--- src/rtl/fu_pkg.sv ---
// Shared definitions for the FU arbiter.
//   - FSM state encoding (IDLE/EXEC/RESP) and its typed enum
//   - FS field positions: FS = {MF, S[2:0], Cin}; bits [4:2] equal to FS_UNDEF mark an undefined op
//   - response flag bit order {Z,N,C,V}
package fu_pkg;

    localparam logic [1:0] IDLE = 2'd0;
    localparam logic [1:0] EXEC = 2'd1;
    localparam logic [1:0] RESP = 2'd2;

    typedef enum logic [1:0] {
        StIdle = IDLE,
        StExec = EXEC,
        StResp = RESP
    } fu_state_e;

    localparam int unsigned FS_W      = 5;
    localparam int unsigned FS_OP_HI  = 4;
    localparam int unsigned FS_OP_LO  = 2;
    localparam logic [2:0]  FS_UNDEF  = 3'b111;

    localparam int unsigned FLAG_Z = 3;
    localparam int unsigned FLAG_N = 2;
    localparam int unsigned FLAG_C = 1;
    localparam int unsigned FLAG_V = 0;

    function automatic logic fs_is_undef(input logic [FS_W-1:0] fs);
        return fs[FS_OP_HI:FS_OP_LO] == FS_UNDEF;
    endfunction

    function automatic logic [3:0] pack_flags(input logic z, input logic n, input logic c,
                                              input logic v);
        logic [3:0] flags;
        flags         = '0;
        flags[FLAG_Z] = z;
        flags[FLAG_N] = n;
        flags[FLAG_C] = c;
        flags[FLAG_V] = v;
        return flags;
    endfunction

endpackage

--- src/rtl/fu_arb_grant.sv ---
// Two-way grant for the FU arbiter.
// Build option: FU_ARB_RR_EN selects round-robin; otherwise fixed priority (req0 wins).
// Ports:
//   clk_i, rst_ni    clock / synchronous active-low reset (round-robin build only)
//   accept_i         a granted request was accepted this cycle (round-robin build only)
//   req0_valid_i     requester 0 valid
//   req1_valid_i     requester 1 valid
//   gnt_o            granted requester index (0 or 1), combinational
module fu_arb_grant (
`ifdef FU_ARB_RR_EN
    input  logic clk_i,
    input  logic rst_ni,
    input  logic accept_i,
`endif
    input  logic req0_valid_i,
    input  logic req1_valid_i,
    output logic gnt_o
);

`ifdef FU_ARB_RR_EN
    // Reset value 1 makes the first contended grant go to req0.
    logic last_gnt_q;

    always_ff @(posedge clk_i) begin
        if (!rst_ni) begin
            last_gnt_q <= 1'b1;
        end else if (accept_i) begin
            last_gnt_q <= gnt_o;
        end
    end

    always_comb begin
        if (req0_valid_i && req1_valid_i) begin
            gnt_o = ~last_gnt_q;
        end else if (req1_valid_i) begin
            gnt_o = 1'b1;
        end else if (req0_valid_i) begin
            gnt_o = 1'b0;
        end else begin
            gnt_o = ~last_gnt_q;
        end
    end
`else
    assign gnt_o = req1_valid_i & ~req0_valid_i;
`endif

endmodule

--- src/rtl/fu_arbiter.sv ---
// Shares one external combinational function unit between two requesters.
// Accepts one request, drives the FU from latched operands for one cycle, registers the result
// and flags, then presents them on a valid/ready response channel tagged with the requester id.
// Build option: FU_ARB_RR_EN enables round-robin arbitration (default: fixed priority, req0 wins).
// Ports:
//   uclk, rst_n                     clock, synchronous active-low reset
//   reqN_valid/ready (N=0,1)        request handshake; payload reqN_fs/a/b/sh held until accepted
//   fu_fs/fu_a/fu_b/fu_sh           to the FU, latched operands (hold outside EXEC)
//   fu_f, fu_v/c/n/z                from the FU
//   rsp_valid/rsp_ready             response handshake
//   rsp_id, rsp_f, rsp_flags, rsp_err  response payload; flags are {Z,N,C,V}
//   busy                            FSM not idle
//   op_cnt                          responses delivered, wraps silently
module fu_arbiter
    import fu_pkg::*;
#(
    parameter int unsigned word_Size = 32,
    parameter int unsigned cnt_Size  = 16
) (
    input  logic                 uclk,
    input  logic                 rst_n,

    input  logic                 req0_valid,
    output logic                 req0_ready,
    input  logic [4:0]           req0_fs,
    input  logic [word_Size-1:0] req0_a,
    input  logic [word_Size-1:0] req0_b,
    input  logic [4:0]           req0_sh,

    input  logic                 req1_valid,
    output logic                 req1_ready,
    input  logic [4:0]           req1_fs,
    input  logic [word_Size-1:0] req1_a,
    input  logic [word_Size-1:0] req1_b,
    input  logic [4:0]           req1_sh,

    output logic [4:0]           fu_fs,
    output logic [word_Size-1:0] fu_a,
    output logic [word_Size-1:0] fu_b,
    output logic [4:0]           fu_sh,
    input  logic [word_Size-1:0] fu_f,
    input  logic                 fu_v,
    input  logic                 fu_c,
    input  logic                 fu_n,
    input  logic                 fu_z,

    output logic                 rsp_valid,
    input  logic                 rsp_ready,
    output logic                 rsp_id,
    output logic [word_Size-1:0] rsp_f,
    output logic [3:0]           rsp_flags,
    output logic                 rsp_err,
    output logic                 busy,
    output logic [cnt_Size-1:0]  op_cnt
);

    fu_state_e            state_q;
    logic [4:0]           fs_q;
    logic [4:0]           sh_q;
    logic [word_Size-1:0] a_q;
    logic [word_Size-1:0] b_q;
    logic                 id_q;
    logic [word_Size-1:0] rsp_f_q;
    logic [3:0]           rsp_flags_q;
    logic                 rsp_err_q;
    logic                 rsp_valid_q;
    logic [cnt_Size-1:0]  op_cnt_q;

    logic gnt;
    logic idle;
    logic accept;

    fu_arb_grant u_grant (
`ifdef FU_ARB_RR_EN
        .clk_i        (uclk),
        .rst_ni       (rst_n),
        .accept_i     (accept),
`endif
        .req0_valid_i (req0_valid),
        .req1_valid_i (req1_valid),
        .gnt_o        (gnt)
    );

    assign idle       = (state_q == StIdle);
    assign req0_ready = idle & ~gnt;
    assign req1_ready = idle & gnt;
    assign accept     = (req0_ready & req0_valid) | (req1_ready & req1_valid);

    always_ff @(posedge uclk) begin
        if (!rst_n) begin
            state_q     <= StIdle;
            fs_q        <= '0;
            sh_q        <= '0;
            a_q         <= '0;
            b_q         <= '0;
            id_q        <= 1'b0;
            rsp_f_q     <= '0;
            rsp_flags_q <= '0;
            rsp_err_q   <= 1'b0;
            rsp_valid_q <= 1'b0;
            op_cnt_q    <= '0;
        end else begin
            unique case (state_q)
                StIdle: begin
                    if (accept) begin
                        fs_q    <= gnt ? req1_fs : req0_fs;
                        sh_q    <= gnt ? req1_sh : req0_sh;
                        a_q     <= gnt ? req1_a  : req0_a;
                        b_q     <= gnt ? req1_b  : req0_b;
                        id_q    <= gnt;
                        state_q <= StExec;
                    end
                end
                StExec: begin
                    // Undefined ops report an error with a zeroed result, whatever the FU says.
                    if (fs_is_undef(fs_q)) begin
                        rsp_f_q     <= '0;
                        rsp_flags_q <= '0;
                        rsp_err_q   <= 1'b1;
                    end else begin
                        rsp_f_q     <= fu_f;
                        rsp_flags_q <= pack_flags(fu_z, fu_n, fu_c, fu_v);
                        rsp_err_q   <= 1'b0;
                    end
                    rsp_valid_q <= 1'b1;
                    state_q     <= StResp;
                end
                StResp: begin
                    if (rsp_ready) begin
                        rsp_valid_q <= 1'b0;
                        op_cnt_q    <= op_cnt_q + cnt_Size'(1);
                        state_q     <= StIdle;
                    end
                end
                default: state_q <= StIdle;
            endcase
        end
    end

    assign fu_fs     = fs_q;
    assign fu_a      = a_q;
    assign fu_b      = b_q;
    assign fu_sh     = sh_q;
    assign rsp_valid = rsp_valid_q;
    assign rsp_id    = id_q;
    assign rsp_f     = rsp_f_q;
    assign rsp_flags = rsp_flags_q;
    assign rsp_err   = rsp_err_q;
    assign busy      = ~idle;
    assign op_cnt    = op_cnt_q;

endmodule
--- config.mk ---
export PLATFORM = ihp-sg13g2
export DESIGN_NAME = fu_arbiter
export DESIGN_NICKNAME = d
export VERILOG_FILES = /design/src/rtl/fu_pkg.sv /design/src/rtl/fu_arb_grant.sv /design/src/rtl/fu_arbiter.sv
export SDC_FILE = /design/constraint.sdc
export NUM_CORES = 1
export LEC_CHECK = 0
export BUFFER_PORTS_ARGS = -buffer_cell sg13g2_buf_2
export CORE_ASPECT_RATIO = 0.7
export CORE_MARGIN = 22
export CORE_UTILIZATION = 27
export CTS_CLUSTER_DIAMETER = 100
export DETAILED_ROUTE_END_ITERATION = 16
export PLACE_DENSITY_LB_ADDON = 0.1
export SYNTH_ARGS = -nofsm -noshare
export SYNTH_HDL_FRONTEND = slang
export SYNTH_SLANG_ARGS = --single-unit
export TNS_END_PERCENT = 50
--- constraint.sdc ---
create_clock -name uclk -period 1.3 [get_ports uclk]
set_clock_uncertainty 0.1 [all_clocks]
set_input_delay 0.195 -clock uclk [delete_from_list [all_inputs] [get_ports uclk]]
set_output_delay 0.195 -clock uclk [all_outputs]
set_load 0.005 [all_outputs]
==> flow_metrics.env, run 1 <==
export IMPL_htree_levels=5
export IMPL_fp_dieH_um=218.5
export IMPL_ys_flop_type="dfrbpq_1"
export IMPL_synth_common_cells="152 x nand2_1, 131 x dfrbpq_1, 80 x a21oi_1, 75 x mux2_1, 56 x nor2_1"
export IMPL_post_route_period_util_pct=93.60
export IMPL_rsz0062_at_grt="false"
export IMPL_peakVddDrop_v=0.01171
export IMPL_violations="fanout limit"
export IMPL_synth_top_area_share_pct=54.67
export IMPL_cp_arrival_ns=1.37
export IMPL_viasPerCell=4.870
export IMPL_slew_viol_final=0
export IMPL_synth_avg_cell_area_um2=18.26
export IMPL_crit_type="input port to register"
export IMPL_io_pins=321
export IMPL_yosysMostFrequentCell="nand2_1"
export IMPL_synth_area_mm2=0.01174
export IMPL_wl_metal2_mm=18.79
export IMPL_yosys_area_top_type="dfrbpq_1"
export IMPL_stdcell_count=1273
export IMPL_grt_pass1_wl_mm=50.37
export IMPL_syn_to_final_growth_pct=59.81
export IMPL_setup_violations_final=0
export IMPL_clock_latency_ns=0.37
export IMPL_rows=45
export IMPL_clkTransAtPathRegs_ns=0.03
export IMPL_ys_types=30
export IMPL_hp_class="input port to register"
export IMPL_min_period_ns=1.217
export IMPL_grt_max_degree=17
export IMPL_dp_cells=1138
export IMPL_worst_slew_pin_slew_ns=0.2873
export IMPL_drt_iter0_drc=180
export IMPL_start_util_pct=27.70
export IMPL_syn_inst=643
export IMPL_required_ns=1.45
export IMPL_hold_viol_final=0
export IMPL_max_freq_ghz=0.8219
export IMPL_drtAntennaViolNets=0
export IMPL_route_metal4_wl_um=34
export IMPL_status="finished with violations"
export IMPL_cp_max_fo=8
export IMPL_place_hpwl_mm=27.67
export IMPL_drive_above_1_share_pct=32.84
export IMPL_drtPass1Iterations=4
export IMPL_grt_pass1_vias=6905
export IMPL_n_tap_cell=0
export IMPL_power_density_mw_per_mm2=669.0
export IMPL_diodes=0
export IMPL_cts_tree="done"
export IMPL_cts_sinks=131
export IMPL_end_kind="register"
export IMPL_globalplace_congestion=0.5990
export IMPL_power_leakage_uw=1.608
export IMPL_start_kind="input port"
export IMPL_port_buffers=320
export IMPL_fillers=2600
export IMPL_yosys_warnings=1
export IMPL_ys_seq_area_share_pct=54.67
export IMPL_ys_ff_latch=131
export IMPL_fp_coreArea_mm2=0.04238
export IMPL_slew_headroom_pct=88.54
export IMPL_wl_metal3_mm=15.71
export IMPL_drv_fanout=1
export IMPL_fp_dieW_um=293.2
export IMPL_clockBufferDepth=3
export IMPL_globalRouteOverflowTotal=0
export IMPL_track_usage_pct=7.057
export IMPL_drcViolationCount=0
export IMPL_cts_root_buf="buf_8"
export IMPL_wl_per_cell_um=27.12
export IMPL_dieArea_mm2=0.06406
export IMPL_cts_buffers=49
export IMPL_drt_total_wl_mm=34.53
export IMPL_synth_area_leaders="dfrbpq_1 55%, mux2_1 12%, nand2_1 9.4%"
export IMPL_final_nets=1461
export IMPL_vias=6200
export IMPL_cap_violations=0
export IMPL_utilization_pct=44.27
export IMPL_antenna_found_initial=0
## cell families after synthesis
group,share of synthesized area (%)
flip-flops,54.67
AO/OA/AOI/OAI,10.33
other,0.06183
XOR/XNOR,1.113
AND/OR/NAND/NOR,16.03
buffers and inverters,6.199
multiplexers,11.59
## final cells by class
| type | instances | area, um2 | share of cell area (%) |
|---|---|---|---|
| repair buffers | 500 | 5229 | 27.87 |
| clock inverters | 3 | 16.33 | 0.08704 |
| flip-flops and latches | 131 | 6421 | 34.23 |
| clock buffers | 49 | 1504 | 8.017 |
| multi-input cells | 451 | 4596 | 24.50 |
| tie cells | 131 | 950.7 | 5.068 |
| inverters | 8 | 43.55 | 0.2321 |
## flip-flops by register name, summed over array words and instances, names as in the netlist
register and count:
fu_fs 5, fu_b 32, rsp_f 32, rsp_err 1, fu_sh 5, rsp_valid 1, state_q 2, op_cnt 16
rsp_flags 4, fu_a 32, rsp_id 1
## final timing paths
path | from | to | slack, ns | cells after the start
setup / recovery | rsp_ready | op_cnt[15] | 0.08 | 6
setup reg to reg | state_q[1] | rsp_flags[2] | 0.13 | 5
hold reg to reg | fu_b[25] | fu_b[25] | 0.19 | 2
hold / removal | req1_a[24] | fu_a[24] | 0.02 | 4
## worst max-delay path, cell delays in order
cell and delay [ns]:
dlygate4sd3_1 0.36, buf_2 0.09, nand3b_1 0.14, or3_2 0.28, nor3_2 0.13, mux2_1 0.18
## stage by stage
step           setup TNS [ns]  worst slack, ns  cell area [um2]  hold WS (ns)  power, uW
2_1_floorplan               0           0.1521            12680        0.1759       6591
3_3_place_gp         -0.02564         -0.01168            15850        0.1798       7253
3_5_place_dp         -0.08529         -0.02301            15850        0.1836       7252
4_1_cts                     0         0.003207            18710     0.0001065      12660
5_1_grt                     0         0.004717            18760     0.0002307      13040
6_report                    0          0.08326            18760       0.01761      12550
## report_power, final
group | internal, uW | switching (uW) | total, uW
combinational | 796 | 656 | 1450
sequential | 5830 | 93.5 | 5920
clock | 3650 | 1530 | 5180
total | 10300 | 2280 | 12600
## metal layers
| metal | vias up | global-route usage (%) | part of all wire, % |
|---|---|---|---|
| Metal1 | 3424 | - | - |
| Metal2 | 2763 | 16.92 | 54 |
| Metal3 | 13 | 11.81 | 45 |
| Metal4 | 0 | 0 | 0.098 |
| Metal5 | - | 0 | 0 |
## placed cells by master, fill, tap and decap left out, types with 2 or more instances in the layout
cell and count:
a22oi_1 36, mux2_1 75, o21ai_1 9, inv_1 11, nand2b_1 3, nand3b_1 4
and2_1 5, xnor2_1 9, nand3_1 5, buf_2 342, buf_1 60, nor2_1 55
nand2_1 152, buf_4 2, dfrbpq_2 2, buf_8 46, dfrbpq_1 129, nand4_1 2
dlygate4sd3_1 83, nor3_2 2, nor2_2 2, nor3_1 2, tiehi 131, buf_16 16
a21oi_1 80, or3_2 3
## repair_timing
item                       in CTS  in global routing
hold buffers                   81                  2
setup buffers                   1                  0
pin swaps                       1                  1
hold endpoints to repair       61                  2
resized for setup               2                  8
setup endpoints to repair       3                 15
No activity file was read; power rests on OpenSTA's default activity.
==> inputs of run 2 (changes only) <==
==> constraint.sdc (replaced) <==
create_clock -name uclk -period 1.3 [get_ports uclk]
set_clock_uncertainty 0.1 [all_clocks]
set_input_delay 0.195 -clock uclk [delete_from_list [all_inputs] [get_ports uclk]]
set_output_delay 0.195 -clock uclk [all_outputs]
set_load 0.02 [all_outputs]
==> run 2 against run 1 <==
  * The flow still finishes with violations (fanout limit)
  * First-iteration DRC count rose by 2.8%
  * Critical path depth fell by 2
  * Hold slack about the same
  * Sequential cell count did not move
  * Utilization hardly changed
  * Sequential power barely moved
  * Final cell count unchanged
  * Combinational power increased by 11%
  * Setup slack worse by 0.0044 ns
  * Sequential share of layout area is essentially flat
  * Maximum frequency is 0.36% lower
  * Non-clock buffer count unchanged
==> flow_metrics.env, run 2 (synthesized netlist as in run 1, its figures left out) <==
export IMPL_cts_tree="done"
export IMPL_antenna_found_initial=0
export IMPL_dp_cells=1138
export IMPL_grt_pass1_wl_mm=50.37
export IMPL_syn_to_final_growth_pct=59.94
export IMPL_grt_pass1_vias=6905
export IMPL_end_kind="output pin"
export IMPL_setup_violations_final=0
export IMPL_power_leakage_uw=1.608
export IMPL_fp_coreArea_mm2=0.04238
export IMPL_rows=45
export IMPL_start_kind="register"
export IMPL_min_period_ns=1.221
export IMPL_dieArea_mm2=0.06406
export IMPL_clkTransAtPathRegs_ns=0.03
export IMPL_worst_slew_pin_slew_ns=0.2907
export IMPL_cp_max_fo=5
export IMPL_htree_levels=5
export IMPL_clock_latency_ns=0.37
export IMPL_hp_start="req1_a[24]"
export IMPL_stdcell_count=1273
export IMPL_whs_ns=0.01750
export IMPL_post_route_period_util_pct=93.94
export IMPL_hp_class="input port to register"
export IMPL_diodes=0
export IMPL_slew_headroom_pct=88.41
export IMPL_placedInstanceArea_mm2=0.01585
export IMPL_track_usage_pct=7.057
export IMPL_grt_max_degree=17
export IMPL_utilization_pct=44.31
export IMPL_globalRouteOverflowTotal=0
export IMPL_r2r_slack_ns=0.13
export IMPL_globalplace_congestion=0.5990
export IMPL_violations="fanout limit"
export IMPL_max_freq_ghz=0.8189
export IMPL_drv_fanout=1
export IMPL_worst_path_largest_cell_delay_ns=0.20
export IMPL_final_nets=1461
export IMPL_cts_root_buf="buf_8"
export IMPL_wl_metal3_mm=15.72
export IMPL_final_area_mm2=0.01878
export IMPL_slew_viol_final=0
export IMPL_final_cell_mix="339 x buf_2, 152 x nand2_1, 131 x tiehi"
export IMPL_required_ns=1.00
export IMPL_peakVddDrop_v=0.01181
export IMPL_power_density_mw_per_mm2=676.9
export IMPL_start_util_pct=27.70
export IMPL_viasPerCell=4.873
export IMPL_place_hpwl_mm=27.67
export IMPL_hold_viol_final=0
export IMPL_clockBufferDepth=3
export IMPL_port_buffers=320
export IMPL_rsz0062_at_grt="true"
export IMPL_n_tap_cell=0
export IMPL_r2r_start="state_q[1]"
export IMPL_drtPass1Iterations=4
export IMPL_route_metal4_wl_um=37
export IMPL_drt_total_wl_mm=34.55
export IMPL_fillers=2597
export IMPL_final_common_cell="buf_2"
export IMPL_wl_per_cell_um=27.14
export IMPL_wl_metal2_mm=18.79
export IMPL_cp_arrival_ns=0.93
export IMPL_drtAntennaViolNets=0
export IMPL_cap_violations=0
export IMPL_slowest_stage="dfrbpq_2"
export IMPL_cp_cell_sequence="nor2_2 > buf_1 > and2_2 > buf_8"
export IMPL_io_pins=321
export IMPL_cts_buffers=49
export IMPL_vias=6203
export IMPL_drt_iter0_drc=185
export IMPL_power_total_uw=12710
export IMPL_status="finished with violations"
export IMPL_cts_sinks=131
export IMPL_crit_start="state_q[0]"
export IMPL_fp_dieW_um=293.2
export IMPL_drcViolationCount=0
export IMPL_crit_type="register to output pin"
export IMPL_fp_dieH_um=218.5
export IMPL_drive_above_1_share_pct=32.84
-- run 2: cell types whose count changed in the layout (fill, tap and decap cells not counted) --
cell / before / now
buf_2: 342 / 339
buf_1: 60 / 62
and2_1: 5 / 4
and2_2: 0 / 1
buf_8: 46 / 47
inv_1: 11 / 10
inv_2: 0 / 1
-- run 2: through the flow --
step	setup WS (ns)	setup TNS, ns
2_1_floorplan	0.08831	0
3_3_place_gp	-0.01168	-0.02564
3_5_place_dp	-0.02301	-0.08529
4_1_cts	0.02414	0
5_1_grt	-0.01286	-0.01286
6_report	0.07884	0
-- run 2: critical path, delay by kind of cell, from the launching register on --
| kind | cells | cell delay, ns |
|---|---|---|
| DFF | 1 | 0.20 |
| and+or+nand+nor | 2 | 0.20 |
| buffers and inverters | 2 | 0.16 |
-- run 2: final cells by class --
cell class	count	area, um2	share of cell area, %
Clock buffer	49	1504	8.011
Clock inverter	3	16.33	0.08697
Inverter	8	45.36	0.2416
Multi-Input combinational cell	451	4598	24.49
Sequential cell	131	6421	34.20
Tie cell	131	950.7	5.064
Timing Repair Buffer	500	5240	27.91
-- run 2: final timing paths --
check | end | depth (start not counted)
worst max register to register | rsp_f[12] | 6
worst min-delay path | fu_a[24] | 4
worst min register to register | fu_b[25] | 2
worst max-delay path | req1_ready | 4
-- run 2: per-layer routing --
| layer | vias to the layer above | track usage (%) | share of wire (%) |
|---|---|---|---|
| Metal5 | - | 0 | 0 |
| Metal4 | 0 | 0 | 0.11 |
| Metal3 | 13 | 11.81 | 46 |
| Metal2 | 2764 | 16.92 | 54 |
| Metal1 | 3426 | - | - |
-- run 2: repair_timing --
item                                    4_1_cts  5_1_grt
pin swaps                                     1        1
endpoints found under the hold margin        61        2
endpoints found under the setup margin        3       15
setup buffers                                 1        0
gates resized for setup                       2       10
cloned                                        0        0
hold buffers                                 81        2
-- run 2: power by group --
part / switching (uW) / total (uW) / internal, uW
Combinational: 809 / 1610 / 802
Sequential: 93.5 / 5920 / 5830
Clock: 1530 / 5180 / 3650
==> inputs of run 3 (changes only) <==
--- a/config.mk
+++ b/config.mk
@@ -11,7 +11,8 @@
 export CORE_UTILIZATION = 27
 export CTS_CLUSTER_DIAMETER = 100
 export DETAILED_ROUTE_END_ITERATION = 16
-export PLACE_DENSITY_LB_ADDON = 0.1
+export PLACE_DENSITY = 0.51
+export SLEW_MARGIN = 10
 export SYNTH_ARGS = -nofsm -noshare
 export SYNTH_HDL_FRONTEND = slang
 export SYNTH_SLANG_ARGS = --single-unit
==> run 3 against run 2 <==
  * The flow still finishes with violations (fanout limit)
  * Via count decreased by 1.7%
  * Highest routed layer unchanged
  * Routed wire length increased by 0.54%
  * Combinational power about the same
  * Sequential power about the same
  * Final cell count decreased by 2.0%
==> flow_metrics.env, run 3 (synthesized netlist as in run 1, its figures left out) <==
export IMPL_status="finished with violations"
export IMPL_violations="fanout limit"
export IMPL_globalRouteOverflowTotal=0
export IMPL_vias=6095
export IMPL_slew_viol_final=0
export IMPL_seq_power_share_pct=46.8
export IMPL_hold_depth=4
export IMPL_cts_sinks=131
export IMPL_hold_viol_final=0
export IMPL_seq_area_mm2=0.006421
export IMPL_final_common_cell="buf_2"
export IMPL_required_ns=1.00
export IMPL_post_route_period_util_pct=94.23
export IMPL_drcViolationCount=0
export IMPL_grt_pass1_vias=6751
export IMPL_utilization_pct=43.61
export IMPL_cts_root_buf="buf_8"
export IMPL_worst_slack_ns=0.07506
export IMPL_fp_coreArea_mm2=0.04238
export IMPL_crit_type="register to output pin"
export IMPL_drt_total_wl_mm=34.74
export IMPL_drtPass1Iterations=4
export IMPL_use_metal2_pct=16.12
export IMPL_cp_arrival_ns=0.93
export IMPL_stdcell_count=1248
export IMPL_min_period_ns=1.225
export IMPL_end_kind="output pin"
export IMPL_use_metal3_pct=12.31
export IMPL_rows=45
export IMPL_multi_input_area_mm2=0.004590
export IMPL_r2r_start="op_cnt[2]"
export IMPL_clockBufferDepth=3
export IMPL_grt_max_degree=17
export IMPL_dieArea_mm2=0.06406
export IMPL_final_setup_tns_ns=0
export IMPL_track_usage_pct=7.018
export IMPL_setup_violations_final=0
export IMPL_final_nets=1436
export IMPL_n_tap_cell=0
export IMPL_slew_headroom_pct=92.45
export IMPL_netSwitchingPower_uw=2400
export IMPL_clkTransAtPathRegs_ns=0.02
export IMPL_drive_above_1_share_pct=33.81
export IMPL_start_kind="register"
export IMPL_power_density_mw_per_mm2=685.1
export IMPL_cts_tree="done"
export IMPL_metal4_usage_pct=0
export IMPL_intPower_uw=10260
export IMPL_diodes=0
export IMPL_drv_fanout=1
export IMPL_peakVddDrop_v=0.007652
export IMPL_power_total_uw=12660
export IMPL_netSwitchingFraction_pct=18.96
export IMPL_worst_slew_pin_slew_ns=0.1892
export IMPL_drt_iter0_drc=169
export IMPL_viasPerCell=4.884
export IMPL_pre_cts_slack_ns=-0.03187
export IMPL_grt_busiest_layer="Metal2"
export IMPL_dp_cells=1130
export IMPL_globalplace_congestion=0.6133
export IMPL_htree_levels=5
export IMPL_r2r_cells=4
export IMPL_drtAntennaViolNets=0
export IMPL_cap_violations=0
export IMPL_r2r_slack_ns=0.10
export IMPL_rsz0062_at_grt="false"
export IMPL_power_leakage_uw=1.620
export IMPL_antenna_found_initial=0
export IMPL_fp_dieW_um=293.2
export IMPL_cp_max_fo=5
export IMPL_clock_latency_ns=0.37
export IMPL_fillers=2612
export IMPL_grt_pass1_wl_mm=49.97
export IMPL_io_pins=321
export IMPL_hp_class="input port to register"
export IMPL_hp_start="req0_b[15]"
export IMPL_wl_per_cell_um=27.84
export IMPL_place_hpwl_mm=27.74
export IMPL_cts_buffers=49
export IMPL_hold_end="fu_b[15]"
export IMPL_combPwrFrac_pct=12.6
export IMPL_final_cell_mix="338 x buf_2, 152 x nand2_1, 131 x tiehi"
export IMPL_syn_to_final_growth_pct=57.42
export IMPL_clockPowerShare_pct=40.7
export IMPL_port_buffers=320
export IMPL_fp_dieH_um=218.5
export IMPL_start_util_pct=27.70
export IMPL_max_freq_ghz=0.8164
export IMPL_rr_endpoint="op_cnt[14]"
-- run 3: changes by cell type in the layout (fill, tap and decap cells not counted) --
cell           delta
and2_1            +1
and2_2            -1
buf_1            -15
buf_2             -1
buf_4             +9
buf_8             -1
dlygate4sd3_1    -17
nor2b_1           +1
nor2b_2           -1
or3_1             +1
or3_2             -1
-- run 3: final cells by class --
cell class	instances	area share [%]
Tie cell	131	5.145
Timing Repair Buffer	475	26.79
Inverter	8	0.2455
Clock buffer	49	8.139
Sequential cell	131	34.75
Multi-Input combinational cell	451	24.84
Clock inverter	3	0.08837
-- run 3: layer usage --
layer	share of wire (%)	wire length [um]
Metal2	52	18060
Metal3	48	16530
Metal4	0.43	149
Metal5	0	0
-- run 3: how the worst max path moves through the flow --
stage / end / cells after the start / start
after floorplan: op_cnt[15] / 6 / op_cnt[2]
after global placement: op_cnt[3] / 7 / rsp_ready
after detailed placement: op_cnt[3] / 7 / rsp_ready
after CTS: req0_ready / 5 / state_q[1]
after global routing: req0_ready / 5 / state_q[1]
final: req0_ready / 5 / state_q[1]
-- run 3: what timing repair did --
item,in CTS,in global routing
gates cloned,0,0
setup buffers,0,1
setup endpoints to repair,2,13
gates resized for setup,2,3
hold endpoints to repair,50,4
hold buffers,58,8
-- run 3: power groups by stage --
stage	Combinational (uW)	Sequential (uW)	Clock, uW
6_report	1590	5920	5150
5_1_grt	1750	5940	5450
4_1_cts	1590	5920	5230
3_5_place_dp	1470	5960	0
3_3_place_gp	1470	5960	0
2_1_floorplan	647	6100	0
-- run 3: per-stage QoR --
stage / cell area (um2) / hold WS, ns
2_1_floorplan: 12680 / 0.1815
3_3_place_gp: 15860 / 0.1824
3_5_place_dp: 15860 / 0.1846
4_1_cts: 18330 / 0.00006872
5_1_grt: 18480 / 0.0003149
6_report: 18480 / 0.02252
-- run 3: worst max-delay path, stage by stage, from the launching register on --
cell and delay (ns):
dfrbpq_2 0.20, nor2_2 0.06, buf_4 0.10, inv_2 0.05, nor2_1 0.06, buf_2 0.11
